$ cat src/rtl/conv2d_stride_engine.sv
// rtl/conv2d_stride_engine.sv - strided 2-D convolution, one sequential MAC, valid/ready output stream
// Optional CONV2D_RELU_EN clamps negative results to zero after shift and saturation.
module conv2d_stride_engine #(
  parameter int IMG    = 7,
  parameter int KER    = 3,
  parameter int STRIDE = 1,
  parameter int WIDTH  = 8,
  parameter int SHIFT  = 0,
  localparam int ODIM  = (IMG - KER) / STRIDE + 1,
  localparam int OW    = $clog2(ODIM + 1)
) (
  input  logic                    clock,
  input  logic                    nreset,
  input  logic                    start,
  input  logic signed [WIDTH-1:0] img [IMG][IMG],
  input  logic signed [WIDTH-1:0] kernel [KER][KER],
  output logic                    busy,
  output logic                    out_valid,
  input  logic                    out_ready,
  output logic signed [WIDTH-1:0] out_data,
  output logic [OW-1:0]           out_row,
  output logic [OW-1:0]           out_col,
  output logic                    done
);

  localparam int ACC_W = 2 * WIDTH + $clog2(KER * KER);
  localparam int RW    = (IMG > 1) ? $clog2(IMG) : 1;
  localparam int KW    = (KER > 1) ? $clog2(KER) : 1;
  localparam logic signed [ACC_W-1:0] SAT_MAX = ACC_W'((2 ** (WIDTH - 1)) - 1);
  localparam logic signed [ACC_W-1:0] SAT_MIN = ~SAT_MAX;

  typedef enum logic [1:0] {S_IDLE, S_MAC, S_OUT, S_FIN} state_t;

  state_t                   state, state_nx;
  logic [OW-1:0]            oi, oj;
  logic [KW-1:0]            ki, kj;
  logic signed [ACC_W-1:0]  acc;
  logic signed [ACC_W-1:0]  shifted;
  logic signed [2*WIDTH-1:0] prod;
  logic signed [WIDTH-1:0]  sat;
  logic [RW-1:0]            r_idx, c_idx;
  logic                     kj_last, ki_last, last_tap, oj_last, last_win;

  assign kj_last  = (kj == KW'(KER - 1));
  assign ki_last  = (ki == KW'(KER - 1));
  assign last_tap = kj_last && ki_last;
  assign oj_last  = (oj == OW'(ODIM - 1));
  assign last_win = oj_last && (oi == OW'(ODIM - 1));

  assign r_idx = RW'(32'(oi) * STRIDE + 32'(ki));
  assign c_idx = RW'(32'(oj) * STRIDE + 32'(kj));
  assign prod  = img[r_idx][c_idx] * kernel[ki][kj];

  always_ff @(posedge clock or negedge nreset) begin
    if (!nreset) state <= S_IDLE;
    else         state <= state_nx;
  end

  always_comb begin
    state_nx = state;
    case (state)
      S_IDLE:  if (start) state_nx = S_MAC;
      S_MAC:   if (last_tap) state_nx = S_OUT;
      S_OUT:   if (out_ready) state_nx = last_win ? S_FIN : S_MAC;
      S_FIN:   state_nx = S_IDLE;
      default: state_nx = S_IDLE;
    endcase
  end

  always_ff @(posedge clock or negedge nreset) begin
    if (!nreset) begin
      acc <= '0;
      oi  <= '0;
      oj  <= '0;
      ki  <= '0;
      kj  <= '0;
    end else begin
      case (state)
        S_IDLE: if (start) begin
          acc <= '0;
          oi  <= '0;
          oj  <= '0;
          ki  <= '0;
          kj  <= '0;
        end
        S_MAC: begin
          acc <= acc + ACC_W'(prod);
          if (kj_last) begin
            kj <= '0;
            ki <= ki_last ? '0 : ki + KW'(1);
          end else begin
            kj <= kj + KW'(1);
          end
        end
        // the last window keeps its coordinates so FIN still reports them
        S_OUT: if (out_ready && !last_win) begin
          acc <= '0;
          ki  <= '0;
          kj  <= '0;
          if (oj_last) begin
            oj <= '0;
            oi <= oi + OW'(1);
          end else begin
            oj <= oj + OW'(1);
          end
        end
        default: ;
      endcase
    end
  end

  assign shifted = acc >>> SHIFT;

  always_comb begin
    sat = shifted[WIDTH-1:0];
    if (shifted > SAT_MAX)      sat = SAT_MAX[WIDTH-1:0];
    else if (shifted < SAT_MIN) sat = SAT_MIN[WIDTH-1:0];
`ifdef CONV2D_RELU_EN
    if (sat[WIDTH-1]) sat = '0;
`else
    sat = sat;
`endif
  end

  assign busy      = (state == S_MAC) || (state == S_OUT);
  assign out_valid = (state == S_OUT);
  assign done      = (state == S_FIN);
  assign out_data  = (state == S_OUT) ? sat : '0;
  assign out_row   = oi;
  assign out_col   = oj;

endmodule

$ cat config.mk
export PLATFORM = asap7
export DESIGN_NAME = conv2d_stride_engine
export DESIGN_NICKNAME = d
export VERILOG_FILES = /design/src/rtl/conv2d_stride_engine.sv
export SDC_FILE = /design/constraint.sdc
export NUM_CORES = 1
export LEC_CHECK = 0
export CORE_MARGIN = 2
export CORE_UTILIZATION = 60
export CORNER = TC
export CTS_BUF_LIST = BUFx4_ASAP7_75t_R
export CTS_CLUSTER_SIZE = 8
export DETAILED_ROUTE_END_ITERATION = 8
export DONT_BUFFER_PORTS = 1
export HOLD_SLACK_MARGIN = 2.0
export PLACE_DENSITY = 0.81
export SLEW_MARGIN = 40
export SYNTH_ARGS = -nofsm -noshare
export SYNTH_HDL_FRONTEND = slang
export SYNTH_SLANG_ARGS = --single-unit
$ cat constraint.sdc
# times in ps, capacitances in fF
create_clock -name clock -period 1759 [get_ports clock]
set_input_delay 87.95 -clock clock [delete_from_list [all_inputs] [get_ports clock]]
set_output_delay 87.95 -clock clock [all_outputs]
set_load 1 [all_outputs]
==> reports/summary.txt, run 1 <==
vias in the first global route = 12,200
TritonCTS clock tree = done
CTS buffer count = 5
cells after synthesis = 1,395
Post-CTS Resized = 0
Area growth, synth to finish = -0.8896%
clock latency on the worst-skew pair = 57 ps
CP required = 1811 ps
Fin. Hold Viols = 0
ANT cells = 0
fraction of the yosys area taken by sequential cells = 0.07958
Crit path buffers/inverters = 7
Worst-path clk slew = 21 ps
row count = 58
GRT Residual Overflow = 0
placed wire-length estimate = 4202 um
Slew HR = 0.4371
post-route setup TNS = 0 ps
endpoints failing setup = 0
cell area after synthesis = 152.4 um2
CTS Buffer Depth = 2
final wirelength = 4900 um
Die Ht = 19.94 um
Worst path slowest cell = INVx2
first-pass iteration count of the detailed router = 6
Tightest Pin Transition = 180.1 ps
CP endpoint kind = register
Routed Antenna Nets = 0
io pins = 485
most common library cell in the layout ignoring fill and taps = AND2x2
GP Congestion = 0.6222
Worst setup SP type = register
Initial Util = 0.6131
hold_buf cts = 0
via count = 13,137
first-pass GRT wire length = 7026 um
CTS sink count = 32
H-tree levels = 2
Die ar. = 397.6 um2
CP max FO = 57
Netlist cell types = 43
slowest cell delay on critical path = 96 ps
WP data arrival = 1465 ps
RSZ-0062 raised after global routing = false
#FFs+latches synth = 32
final slew viol count = 0
GRT Total Usage = 0.1416
CP top delay family = adder cells
IO buf count = 0
nets = 1,872
Layout fillers = 1,355
HP Class = input pin to async pin
Post-synth ARST share = 1.000
Max-Cap Viols = 0
post-detailed-route DRC marker count = 0
WS Path Type = register to register
largest net degree at the start of global routing = 142
Die W = 19.94 um
core area = 248.6 um2
postcts setup bufs = 0
clk_skew = 3.946 ps
most frequent cells in the layout = AND2x2, AO21x1, INVx1
yosys warns = 1
CTS root buffer = BUFx4
fmax = 0.7075 GHz
top_reg_cell synth = DFFASRHQNx1
Tcrit/Tclk final = 0.8036
synthesized area per cell = 0.1093 um2
Detailed Route Iter0 Violations = 490
status = complete, no violations
Final min period = 1413 ps
most used cell, CP = FAx1
layout cell share with drive strength beyond 1 = 0.4094
routed vias/inst = 9.048
WL per Instance = 3.375 um
## flip-flops by register name, indices dropped and copies added, names as in the netlist
name and flops:
out_row 3, ki 2, acc 20, state 2, kj 2, out_col 3
## final cells by class
class	instances	area (um2)	area share
Clock inverter	3	0.1895	0.001255
Inverter	127	5.599	0.03706
Tie cell	32	1.400	0.009265
Tap cell	116	3.383	0.02239
Multi-Input combinational cell	1122	125.8	0.8329
Timing Repair Buffer	15	2.027	0.01341
Sequential cell	32	12.13	0.08029
Clock buffer	5	0.5103	0.003378
## cell families after synthesis
kind of cell | count (synthesis) | synth area share
AOI/OAI and AO/OA | 485 | 0.3572
xor gates and xnor gates | 82 | 0.08656
buffers and inverters | 240 | 0.09469
adders and majority gates | 81 | 0.1027
other | 1 | 0.0002869
DFF | 32 | 0.07958
and+or+nand+nor | 474 | 0.2789
## worst register-to-register path, delay by kind of cell (launching register included)
kind	cells	stage delay, ps
buffers and inverters	7	351
and+or+nand+nor	4	130
adders and majority gates	7	477
AOI/OAI and AO/OA	12	370
DFF	1	81
## routing by layer
layer | vias to the layer above | GRT usage | routed length [um]
M5 | 4 | 0.1019 | 681
M6 | 0 | 0 | 3
M4 | 384 | 0.1060 | 958
M3 | 1471 | 0.2514 | 2047
M2 | 6676 | 0.2494 | 1209
M7 | - | 0 | 0
M1 | 4602 | - | -
## Yosys cell counts (all sizes together), types with 3 or more instances
master	n	area (um2)
OR5	3	0.3499
AO211	4	0.9331
AO32	24	2.799
DFFASRHQN	32	12.13
AO31	3	0.6998
AO21	180	15.75
OAI21	21	2.449
OA21	64	6.532
OR2	38	3.324
AOI21	13	1.516
XOR2	29	4.651
NAND2	57	4.986
FA	69	14.08
AO221	69	10.06
AND4	9	0.9185
NAND3	5	0.9331
AND2	238	20.88
NOR2	23	2.012
MAJ	12	1.575
OR4	15	1.531
OAI22	13	1.895
BUF	113	8.850
AND3	42	3.674
OR3	42	3.674
OA211	74	8.631
INV	127	5.584
XNOR2	53	8.544
AO22	9	1.181
## path summary, 6_finish.rpt
path / from / endpoint / slack, ps / depth (start not counted)
min: nreset / ki[1]$_DFFE_PN0P_ / 6 / 0
max reg2reg: ki[1]$_DFFE_PN0P_ / acc[18]$_DFFE_PN0P_ / 346 / 30
min in group clock: start / state[1]$_DFFE_PN0P_ / 51 / 2
max in group asynchronous: nreset / acc[5]$_DFFE_PN0P_ / 1736 / 0
max: ki[1]$_DFFE_PN0P_ / acc[18]$_DFFE_PN0P_ / 346 / 30
min reg2reg: acc[7]$_DFFE_PN0P_ / acc[7]$_DFFE_PN0P_ / 70 / 1
## per-stage QoR
step	hold slack (ps)	util	worst slack (ps)	cells	instance area [um2]
after CTS	4.988	0.6038	333.0	1447	150.1
after detailed placement	68.56	0.6010	336.0	1439	149.4
after global routing	2.692	0.6077	298.2	1452	151.1
after floorplan	61.12	-	448.7	1426	153.8
final	5.658	0.6077	345.5	1452	151.1
after global placement	68.61	0.6000	366.9	1436	149.2
Power of run 1 is not shown: default switching activity piles up to over one toggle a cycle in this logic, so the estimate is an artifact.
==> run 2: changes to the inputs <==
Clock period 1759 ps to 1330 ps, I/O delays scaled along.
==> run 2 against run 1 <==
Compared with the run above: global-route usage increased by 0.23 points; register-to-register slack got worse by 290 ps; fmax increased by 11%; sequential share of layout area about the same; worst setup slack got worse by 290 ps; die area unchanged; sequential cell count unchanged; critical path type unchanged; critical endpoint unchanged; highest routed layer is now M7.
==> reports/summary.txt, run 2 (synthesis results as in run 1) <==
placed wire-length estimate = 4285 um (was 4202 um)
slowest cell delay on critical path = 95 ps (was 96 ps)
Max-Cap Viols = 0 (unchanged)
Slew HR = 0.4369 (was 0.4371)
FF/Latch Area = 12.13 um2 (unchanged)
core area = 248.6 um2 (unchanged)
HP Class = input pin to register (was input pin to async pin)
GP Congestion = 0.6342 (was 0.6222)
max FFs per register = 20 (unchanged)
fmax = 0.7827 GHz (was 0.7075 GHz)
post-route setup TNS = 0 ps (unchanged)
CTS Buffer Depth = 2 (unchanged)
routed vias/inst = 9.084 (was 9.048)
Routed Antenna Nets = 0 (unchanged)
nets = 1,877 (was 1,872)
Initial Util = 0.6131 (unchanged)
Tightest Pin Transition = 180.2 ps (was 180.1 ps)
Die Ht = 19.94 um (unchanged)
clk_skew = 3.173 ps (was 3.946 ps)
via count = 13,235 (was 13,137)
multi-input gate area in the final layout = 125.8 um2 (about the same)
clock latency on the worst-skew pair = 58 ps (was 57 ps)
hold_buf cts = 1 (was 0)
Worst path slowest cell = FAx1 (was INVx2)
WS Path Type = register to register (unchanged)
RSZ-0062 raised after global routing = false (unchanged)
CTS root buffer = BUFx4 (unchanged)
most common library cell in the layout ignoring fill and taps = AND2x2 (unchanged)
io pins = 485 (unchanged)
CP required = 1382 ps (was 1811 ps)
GRT Residual Overflow = 0 (unchanged)
post-detailed-route DRC marker count = 0 (unchanged)
Worst-path clk slew = 24 ps (was 21 ps)
CP endpoint kind = register (unchanged)
WL per Instance = 3.426 um (was 3.375 um)
Die W = 19.94 um (unchanged)
M3 wire length = 2138 um (was 2047 um)
CTS buffer count = 5 (unchanged)
row count = 58 (unchanged)
most used cell, CP = FAx1 (unchanged)
TritonCTS clock tree = done (unchanged)
max layer used = M7 (was M6)
ANT cells = 0 (unchanged)
Die ar. = 397.6 um2 (unchanged)
endpoints failing setup = 0 (unchanged)
Layout fillers = 1,388 (was 1,355)
CTS sink count = 32 (unchanged)
Post-CTS Resized = 0 (unchanged)
first-pass iteration count of the detailed router = 4 (was 6)
wl on M2 = 1263 um (was 1209 um)
Fin. Hold Viols = 0 (unchanged)
final slew viol count = 0 (unchanged)
CP max FO = 59 (was 57)
routed wl M4 = 952 um (was 958 um)
GRT Total Usage = 0.1439 (was 0.1416)
status = complete, no violations (unchanged)
largest net degree at the start of global routing = 95 (was 142)
Tcrit/Tclk final = 0.9607 (was 0.8036)
Worst setup SP type = register (unchanged)
Final min period = 1278 ps (was 1413 ps)
Area growth, synth to finish = -0.8227% (was -0.8896%)
largest reg by FF count = acc (unchanged)
H-tree levels = 2 (unchanged)
final wirelength = 4991 um (was 4900 um)
first-pass GRT wire length = 7119 um (was 7026 um)
Detailed Route Iter0 Violations = 566 (was 490)
vias in the first global route = 12,043 (was 12,200)
WP data arrival = 1330 ps (was 1465 ps)
layout cell share with drive strength beyond 1 = 0.4109 (was 0.4094)
IO buf count = 0 (unchanged)
most frequent cells in the layout = AND2x2, AO21x1, INVx1 (unchanged)
postcts setup bufs = 0 (unchanged)
run 2: layer usage:
metal	vias to the layer above	GRT usage
M4	381	0.1053
M2	6793	0.2556
M6	4	0
M1	4613	-
M3	1440	0.2609
M7	-	0
M5	4	0.09599
run 2: stage by stage:
step	cell area [um2]	instances	utilization	worst slack (ps)	hold slack, ps
floorplan	153.8	1426	-	19.65	45.34
global placement	150.1	1446	0.6038	85.62	47.01
detailed placement	150.4	1448	0.6049	60.00	46.97
CTS	151.2	1457	0.6081	57.00	28.05
global route	151.2	1457	0.6081	2.338	27.69
finish	151.2	1457	0.6081	52.33	29.37
run 2: layout make-up:
cell class | count | share of cell area
multi-input combinational | 1122 | 0.8323
sequential | 32 | 0.08024
inverter | 127 | 0.03703
tap | 116 | 0.02237
timing repair buffer | 20 | 0.01398
tie | 32 | 0.009258
clock buffer | 5 | 0.003375
clock inverter | 3 | 0.001447
run 2: final timing paths:
check | start | end | slack (ps) | cells past startpoint
max | out_row[0]$_DFFE_PN0P_ | acc[18]$_DFFE_PN0P_ | 52 | 29
max reg2reg | out_row[0]$_DFFE_PN0P_ | acc[18]$_DFFE_PN0P_ | 52 | 29
min reg2reg | acc[7]$_DFFE_PN0P_ | acc[7]$_DFFE_PN0P_ | 70 | 1
max in group asynchronous | nreset | acc[3]$_DFFE_PN0P_ | 1267 | 1
min in group asynchronous | nreset | acc[19]$_DFFE_PN0P_ | 33 | 1
min | start | state[1]$_DFFE_PN0P_ | 29 | 2
run 2: critical path, delay by kind of cell, from the launching register on:
family                     cells  cell delay, ps
DFF                            1              94
and+or+nand+nor                5             156
adders and majority gates      7             454
AOI/OAI and AO/OA             13             392
buffers and inverters          3              86
xor gates and xnor gates       1              69
Power of run 2 is left out for the same reason.
==> run 3: changes to the inputs <==
Settings changed: ABC_AREA set to 1, PLACE_DENSITY 0.81 to 0.88.
==> run 3 against run 2 <==
Compared with the run above: worst setup slack worse by 7.8 ps; synthesized area increased by 4.3%; critical path depth rose by 7; routed wire length up 8.9%; global-route usage increased by 0.95 points; synthesized cell count up 9.7%; cell area rose by 6.1%; largest cell class unchanged.
==> reports/summary.txt, run 3 <==
Yosys top cell by area = AO21x1 (was AND2x2)
Max-Cap Viols = 0 (unchanged)
Die Ht = 20.28 um (was 19.94 um)
Yosys top cell area share = 0.1051 (was 0.1360)
final wirelength = 5433 um (was 4991 um)
HP Class = input pin to async pin (was input pin to register)
clk_skew = 4.865 ps (was 3.173 ps)
Final Util = 0.6217 (was 0.6081)
via count = 14,333 (was 13,235)
Worst setup SP type = register (unchanged)
most frequent cells in the layout = INVx1, AO21x1, OA21x2 (was AND2x2, AO21x1, INVx1)
Post-Place Cell Area = 158.3 um2 (was 150.4 um2)
Detailed Route Iter0 Violations = 400 (was 566)
nets = 2,034 (was 1,877)
GRT Total Usage = 0.1534 (was 0.1439)
DP Worst Slack = 29.45 ps (was 60.00 ps)
H-tree levels = 2 (unchanged)
post-route setup TNS = 0 ps (unchanged)
cell area after synthesis = 158.9 um2 (was 152.4 um2)
largest net degree at the start of global routing = 82 (was 95)
top_reg_cell synth = DFFASRHQNx1 (unchanged)
WL per Instance = 3.362 um (was 3.426 um)
WP data arrival = 1327 ps (was 1330 ps)
CTS sink count = 32 (unchanged)
WS Path Type = register to register (unchanged)
Worst path slowest cell = DFFASRHQNx1 (was FAx1)
Post-synth ARST share = 1.000 (unchanged)
GRT Residual Overflow = 0 (unchanged)
endpoints failing setup = 0 (unchanged)
TritonCTS clock tree = done (unchanged)
slowest cell delay on critical path = 96 ps (was 95 ps)
Reg-to-Reg Start = out_row[0]$_DFFE_PN0P_ (unchanged)
Area contributors post-synth = AO21x1, FAx1, DFFASRHQNx1, OA21x2, NAND2x1 (was AND2x2, AO21x1, FAx1, DFFASRHQNx1, AO221x1)
reg-to-reg critical path endpoint = acc[18]$_DFFE_PN0P_ (unchanged)
fin area = 160.4 um2 (was 151.2 um2)
status = complete, no violations (unchanged)
Slew HR = 0.4484 (was 0.4369)
Reg2Reg Setup Slack = 45 ps (was 52 ps)
first-pass GRT wire length = 7921 um (was 7119 um)
final slew viol count = 0 (unchanged)
Die W = 20.28 um (was 19.94 um)
yosys warns = 1 (unchanged)
most common library cell in the layout ignoring fill and taps = INVx1 (was AND2x2)
R2R depth = 36 (was 29)
Initial Util = 0.6159 (was 0.6131)
layout cell share with drive strength beyond 1 = 0.2677 (was 0.4109)
Routed Antenna Nets = 0 (unchanged)
Tcrit/Tclk final = 0.9665 (was 0.9607)
CTS root buffer = BUFx4 (unchanged)
clock latency on the worst-skew pair = 59 ps (was 58 ps)
Worst-path clk slew = 24 ps (about the same)
CTS buffer count = 5 (unchanged)
post-detailed-route DRC marker count = 0 (unchanged)
CP required = 1371 ps (was 1382 ps)
Tightest Pin Transition = 176.5 ps (was 180.2 ps)
setup ws final = 44.53 ps (was 52.33 ps)
top-count cell post-synth = INVx1 (was AND2x2)
CP endpoint kind = register (unchanged)
row count = 59 (was 58)
largest reg by FF count = acc (unchanged)
vias in the first global route = 13,423 (was 12,043)
Area growth, synth to finish = 0.9444% (was -0.8227%)
most used cell, CP = FAx1 (unchanged)
Final min period = 1285 ps (was 1278 ps)
ANT cells = 0 (unchanged)
core area = 258.1 um2 (was 248.6 um2)
fraction of the yosys area taken by sequential cells = 0.07632 (was 0.07958)
IO buf count = 0 (unchanged)
CP max FO = 28 (was 59)
Post-CTS Resized = 0 (unchanged)
io pins = 485 (unchanged)
max FFs per register = 20 (unchanged)
Die ar. = 411.1 um2 (was 397.6 um2)
placed wire-length estimate = 4656 um (was 4285 um)
RSZ-0062 raised after global routing = false (unchanged)
Commonest cells post-synth = INVx1, AO21x1, OA21x2 (was AND2x2, AO21x1, INVx1)
Netlist cell types = 41 (was 43)
cells after synthesis = 1,531 (was 1,395)
first-pass iteration count of the detailed router = 4 (unchanged)
fmax = 0.7779 GHz (was 0.7827 GHz)
routed vias/inst = 8.869 (was 9.084)
synthesized area per cell = 0.1038 um2 (was 0.1093 um2)
GP Congestion = 0.6753 (was 0.6342)
#FFs+latches synth = 32 (unchanged)
Fin. Hold Viols = 0 (unchanged)
CTS Buffer Depth = 2 (unchanged)
[run 3: final cells by class]
class | count | area [um2]
Timing Repair Buffer | 33 | 4.243
Multi-Input combinational cell | 1180 | 129.1
Fill cell | 1271 | 97.63
Clock inverter | 3 | 0.2187
Sequential cell | 32 | 12.13
Tie cell | 32 | 1.400
Tap cell | 118 | 3.441
Inverter | 213 | 9.375
Clock buffer | 5 | 0.5103
[run 3: metal layers]
metal  global-route usage  wire [um]
M4                 0.1074       1047
M5                0.09400        632
M2                 0.2637       1305
M3                 0.2929       2433
M7                      0          0
M6               0.003686         14
[run 3: cells by family (layout without fill, tap and decap cells)]
| group | Yosys count | count (layout) | share of synthesized area |
|---|---|---|---|
| simple gates | 452 | 452 | 0.2569 |
| buf+inv | 318 | 254 | 0.1114 |
| flops | 32 | 32 | 0.07632 |
| compound gates | 594 | 594 | 0.4012 |
| other cells | 1 | 32 | 0.0002752 |
| xor+xnor | 62 | 62 | 0.06293 |
| fa+ha+maj | 72 | 72 | 0.09109 |
[run 3: repair_timing]
item,in CTS,in global routing
hold buffers,1,0
setup buffers,0,3
endpoints found under the hold margin,32,0
setup endpoints to repair,0,3
[run 3: worst max path at each step]
stage / startpoint / depth (start not counted) / to
4_1_cts: out_row[0]$_DFFE_PN0P_ / 34 / acc[18]$_DFFE_PN0P_
3_5_place_dp: out_row[0]$_DFFE_PN0P_ / 33 / acc[18]$_DFFE_PN0P_
5_1_grt: out_row[0]$_DFFE_PN0P_ / 36 / acc[18]$_DFFE_PN0P_
3_3_place_gp: out_row[0]$_DFFE_PN0P_ / 33 / acc[18]$_DFFE_PN0P_
6_report: out_row[0]$_DFFE_PN0P_ / 36 / acc[18]$_DFFE_PN0P_
2_1_floorplan: ki[0]$_DFFE_PN0P_ / 43 / acc[18]$_DFFE_PN0P_
[run 3: through the flow]
step | instances | hold WS (ps)
after CTS | 1609 | 31.90
after global routing | 1616 | 30.07
final | 1616 | 27.47
after detailed placement | 1600 | 47.13
after floorplan | 1562 | 45.34
after global placement | 1598 | 47.14
[run 3: critical path: cells and delay by family, from the launching register on]
family	cells	cell delay (ps)
XOR/XNOR	2	93
flip-flops	1	96
adder cells (fa/ha/maj)	8	331
AND/OR/NAND/NOR	13	363
buffers and inverters	5	143
AO/OA/AOI/OAI	8	213
Power of run 3 is left out for the same reason.
